===== src/rtl/rom_stream_reader.sv =====
// Streams a programmed run of words from a registered ROM onto a valid/ready port,
// tracking the ROM's one-cycle latency. Optional checksum output: ROM_READER_CHECKSUM_EN.
module rom_stream_reader #(
    parameter int AW = 5,
    parameter int DW = 32
) (
    input  logic          clock,
    input  logic          reset,
    input  logic          start,
    input  logic [AW-1:0] base,
    input  logic [AW:0]   len,
    output logic          busy,
    output logic          done,
    output logic [AW-1:0] rom_addr,
    input  logic [DW-1:0] rom_data,
    output logic          m_valid,
    input  logic          m_ready,
    output logic [DW-1:0] m_data,
    output logic          m_last
`ifdef ROM_READER_CHECKSUM_EN
    ,
    output logic [DW-1:0] csum
`endif
);

    localparam int DEPTH = 4;
    localparam logic [AW:0] MAX_LEN = {1'b1, {AW{1'b0}}};

    typedef enum logic [1:0] {IDLE, RUN, DRAIN} state_t;

    state_t        state_reg, state_next;
    logic [AW-1:0] addr_reg, addr_next;
    logic [AW:0]   remain_reg, remain_next;
    logic          done_reg, done_next;
    logic [1:0]    inflight_reg;
    logic [1:0]    inflight_last_reg;
    logic [DW-1:0] fifo_data_reg [DEPTH];
    logic          fifo_last_reg [DEPTH];
    logic [1:0]    wr_ptr_reg, rd_ptr_reg;
    logic [2:0]    fifo_count_reg;

    logic          issue, issue_last, csum_clr;
    logic          push, pop, credit_ok;
    logic [AW:0]   len_sat;
    logic [3:0]    occupancy;

    assign len_sat  = (len > MAX_LEN) ? MAX_LEN : len;
    assign m_valid  = (fifo_count_reg != 3'd0);
    assign m_data   = fifo_data_reg[rd_ptr_reg];
    assign m_last   = m_valid && fifo_last_reg[rd_ptr_reg];
    assign pop      = m_valid && m_ready;
    // Slot 1 of the tag pipe lines up with the ROM word for that address.
    assign push     = inflight_reg[1];
    assign busy     = (state_reg != IDLE);
    assign done     = done_reg;
    assign rom_addr = addr_reg;

    // Entries held after this cycle's pop plus everything still in flight.
    assign occupancy = {1'b0, fifo_count_reg} - {3'b000, pop}
                     + {3'b000, inflight_reg[0]} + {3'b000, inflight_reg[1]};
    assign credit_ok = (occupancy <= 4'(DEPTH - 1));

    always_comb begin
        state_next  = state_reg;
        addr_next   = addr_reg;
        remain_next = remain_reg;
        done_next   = 1'b0;
        issue       = 1'b0;
        issue_last  = 1'b0;
        csum_clr    = 1'b0;
        case (state_reg)
            IDLE: begin
                if (start) begin
                    csum_clr = 1'b1;
                    if (len_sat == '0) begin
                        done_next = 1'b1;
                    end else begin
                        // The FIFO and tag pipe are empty here, so the first read is always allowed.
                        issue       = 1'b1;
                        issue_last  = (len_sat == (AW+1)'(1));
                        addr_next   = base;
                        remain_next = len_sat - (AW+1)'(1);
                        state_next  = issue_last ? DRAIN : RUN;
                    end
                end
            end
            RUN: begin
                if (credit_ok) begin
                    issue       = 1'b1;
                    issue_last  = (remain_reg == (AW+1)'(1));
                    addr_next   = addr_reg + AW'(1);
                    remain_next = remain_reg - (AW+1)'(1);
                    if (issue_last) state_next = DRAIN;
                end
            end
            DRAIN: begin
                if (pop && m_last) begin
                    state_next = IDLE;
                    done_next  = 1'b1;
                end
            end
            default: state_next = IDLE;
        endcase
    end

    always_ff @(posedge clock or negedge reset) begin
        if (!reset) begin
            state_reg         <= IDLE;
            addr_reg          <= '0;
            remain_reg        <= '0;
            done_reg          <= 1'b0;
            inflight_reg      <= '0;
            inflight_last_reg <= '0;
            wr_ptr_reg        <= '0;
            rd_ptr_reg        <= '0;
            fifo_count_reg    <= '0;
        end else begin
            state_reg         <= state_next;
            addr_reg          <= addr_next;
            remain_reg        <= remain_next;
            done_reg          <= done_next;
            inflight_reg      <= {inflight_reg[0], issue};
            inflight_last_reg <= {inflight_last_reg[0], issue_last};
            wr_ptr_reg        <= wr_ptr_reg + {1'b0, push};
            rd_ptr_reg        <= rd_ptr_reg + {1'b0, pop};
            fifo_count_reg    <= fifo_count_reg + {2'b00, push} - {2'b00, pop};
        end
    end

    genvar gi;
    generate
        for (gi = 0; gi < DEPTH; gi++) begin : g_fifo_entry
            always_ff @(posedge clock or negedge reset) begin
                if (!reset) begin
                    fifo_data_reg[gi] <= '0;
                    fifo_last_reg[gi] <= 1'b0;
                end else if (push && (wr_ptr_reg == 2'(gi))) begin
                    fifo_data_reg[gi] <= rom_data;
                    fifo_last_reg[gi] <= inflight_last_reg[1];
                end
            end
        end
    endgenerate

`ifdef ROM_READER_CHECKSUM_EN
    logic [DW-1:0] csum_reg;

    always_ff @(posedge clock or negedge reset) begin
        if (!reset) begin
            csum_reg <= '0;
        end else if (csum_clr) begin
            csum_reg <= '0;
        end else if (pop) begin
            csum_reg <= csum_reg ^ m_data;
        end
    end

    assign csum = csum_reg;
`endif

endmodule


===== config.mk =====
export PLATFORM = ihp-sg13g2
export DESIGN_NAME = rom_stream_reader
export DESIGN_NICKNAME = d
export VERILOG_FILES = /design/src/rtl/rom_stream_reader.sv
export SDC_FILE = /design/constraint.sdc
export NUM_CORES = 1
export LEC_CHECK = 0
export BUFFER_PORTS_ARGS = -buffer_cell sg13g2_buf_2
export CAP_MARGIN = 20
export CORE_ASPECT_RATIO = 0.6
export CORE_MARGIN = 17
export CORE_UTILIZATION = 35
export CTS_CLUSTER_SIZE = 7
export DETAILED_ROUTE_END_ITERATION = 12
export SLEW_MARGIN = 20
export SYNTH_ARGS = -nofsm -noshare
export SYNTH_HDL_FRONTEND = slang
export SYNTH_SLANG_ARGS = --single-unit

===== constraint.sdc =====
create_clock -name clock -period 1.2 [get_ports clock]
set_input_delay 0.24 -clock clock [delete_from_list [all_inputs] [get_ports clock]]
set_output_delay 0.24 -clock clock [all_outputs]
set_load 0.005 [all_outputs]

==> reports/summary.txt <==
Die Y - 183.3 um
Final nets - 746
most common cell after layout, fill and taps aside - dfrbpq_1
Largest register FFs - 128
min cycle time layout - 1.335 ns
vias in the first global route - 5279
PD cells - 1556 nW/um^2
Hold Crit Class - in -> reg
Die ar. - 51840 um^2
Final Wtd Congestion - 0.4925
Cell Area, Synth - 13000 um^2
CTS tree - built
Final Cycle Share - 111.2%
Fin Clk Skew - 0.005565 ns
Comb power frac - 31.2%
core area - 35650 um^2
synthesized area per cell - 26.37 um^2
Chip Width - 282.8 um
Yosys cell types - 33
Finished Core Util - 45.53%
Tightest Pin Transition - 0.2377 ns
most frequent cells in the layout - dfrbpq_1 (152), mux2_1 (136), buf_2 (108)
initial drt markers - 203
post-DR vias/cell - 6.674
Clock transition at path regs - 0.03 ns
hold_ws - 0.08299 ns
total clock sinks - 157
final hold violations - 0
Switch Pwr - 5646 uW
worst reg-to-reg setup slack - 0.08 ns
global-route wire length before repair - 38670 um
kind of critical path - reg -> out
H-tree Lvls - 5
Tap Cells - 0
max-slew violation count - 0
remaining antenna violation count - 0
Max Cap Viol - 0
Clock Latency Late Sink - 0.37 ns
antenna violations before repair - 0
Yosys warnings - 1
internal power - 19610 uW
GRT Total Usage - 6.412%
Metal3 routed WL - 11840 um
outcome - complete, but fails checks
total number of vias - 4672
n_diodes - 0
max-fanout violation count - 1
Mapped Cells - 493
root buffer cell - buf_8
Critical Path Sink Type - output port
Synth top area share - 59.16%
Final setup viols - 33
Max Clk Rate - 0.7492 GHz
unrepaired setup endpoints after global routing - true
total CTS buffers - 49
port buffer count - 87
starting density of the core - 36.48%
area leader, netlist - dfrbpq_1
#FFs+latches synth - 157
Tot Pwr - 25260 uW
Ports - 88
Metal2 Wirelength - 12880 um
cell row count - 38
CTS Hold Bufs - 0
ys flop type - dfrbpq_1
DP Wirelength - 18340 um
maximum root-to-sink buffer count - 3
WL/cell - 35.50 um
Reg power frac - 46.2%
Crit. Startpoint - rd_ptr_reg[0]$_DFF_PN0_
failing checks - max-fanout violations, negative setup slack
Pre-antenna DRT Iters - 4
pin count of the biggest net entering global routing - 17
top cells by area, synth - dfrbpq_1 (59%), mux2_1 (19%), mux4_1 (9.7%), buf_1 (1.6%), o21ai_1 (1.2%)
leakage power - 1.360 uW
WP data arrival - 1.09 ns
Area Growth Syn to Fin - 24.81%
VDD IR-drop max - 17010 uV
Metal4 routed WL - 129 um
ratio of cells with drive above 1 in the final layout - 28.14%
setup tns final - -3.165 ns
Clk pwr share - 22.6%
r2r startpoint - inflight_reg[1]$_DFF_PN0_
CP max FO - 7
Startpoint Class - register
Req. time, crit path - 0.96 ns
switching share of total power - 22.35%
Synth Net Count - 540
max_slew headroom - 90.52%
Detailed Route WL - 24850 um
sequential share of the synthesized area - 59.16%
PnR worst setup slack - -0.1348 ns
Post-route DRC - 0
HP Start - rom_data[15]
gr ovfl total - 0
synth_stat cells, types with 8 or more instances:
cell type / count
inv_1: 8
nor2_1: 15
nand2_1: 9
o21ai_1: 17
buf_1: 28
nand3_1: 11
mux4_1: 33
dfrbpq_1: 157
mux2_1: 136
metal layers:
metal	part of all wire [%]	track usage, %
Metal2	52	14.89
Metal3	48	11.12
Metal4	0.52	0.03370
Metal5	0	0
through the flow:
stage | setup WS (ns) | instances | instance area [um^2]
after floorplan | 0.03069 | 493 | 13000
after global placement | -0.07389 | 633 | 14430
after detailed placement | -0.1287 | 633 | 14430
after CTS | -0.1740 | 688 | 16100
after global routing | -0.2105 | 700 | 16230
final | -0.1348 | 700 | 16230
worst max-delay path, cell delays in order (launching register included):
cell and delay (ns):
dfrbpq_2 0.20, buf_8 0.10, buf_16 0.09, mux4_1 0.25, buf_2 0.09
cell families after synthesis:
kind of cell	share of synthesized area (%)
AO/OA/AOI/OAI	2.440
XOR/XNOR	0.8931
buffers and inverters	2.819
flip-flops	59.16
multiplexers	28.65
AND/OR/NAND/NOR	6.043
worst paths after layout:
path                                                  end  cells after the start
setup / recovery                                m_data[2]                      4
hold / removal             fifo_data_reg[111]$_DFFE_PN0P_                      2
setup reg to reg                  rom_addr[4]$_DFFE_PN0P_                      6
hold reg to reg            inflight_last_reg[1]$_DFF_PN0_                      0
max in group asynchronous   fifo_data_reg[65]$_DFFE_PN0P_                      3
min in group asynchronous   fifo_data_reg[24]$_DFFE_PN0P_                      1
area by class of cell:
cell class,instances,area [um^2]
clock buffers,49,1504
multi-input cells,292,4962
flip-flops and latches,157,7700
clock inverters,3,16.33
inverters,10,61.69
fillers,1958,19420
repair buffers,189,1983
power by group through the flow:
stage | logic, uW | registers [uW] | clock network (uW)
after detailed placement | 7640 | 11700 | 0
after CTS | 7910 | 11700 | 5770
final | 7880 | 11700 | 5700
after global routing | 8540 | 11900 | 6030
after floorplan | 5120 | 11300 | 0
after global placement | 7520 | 11600 | 0
what timing repair did:
item                                    CTS  global route
gates resized for setup                  14             8
pin swaps                                 0             5
setup buffers                             4            12
endpoints found under the setup margin   59            91
Note: power is estimated with default switching activity, not from simulation.
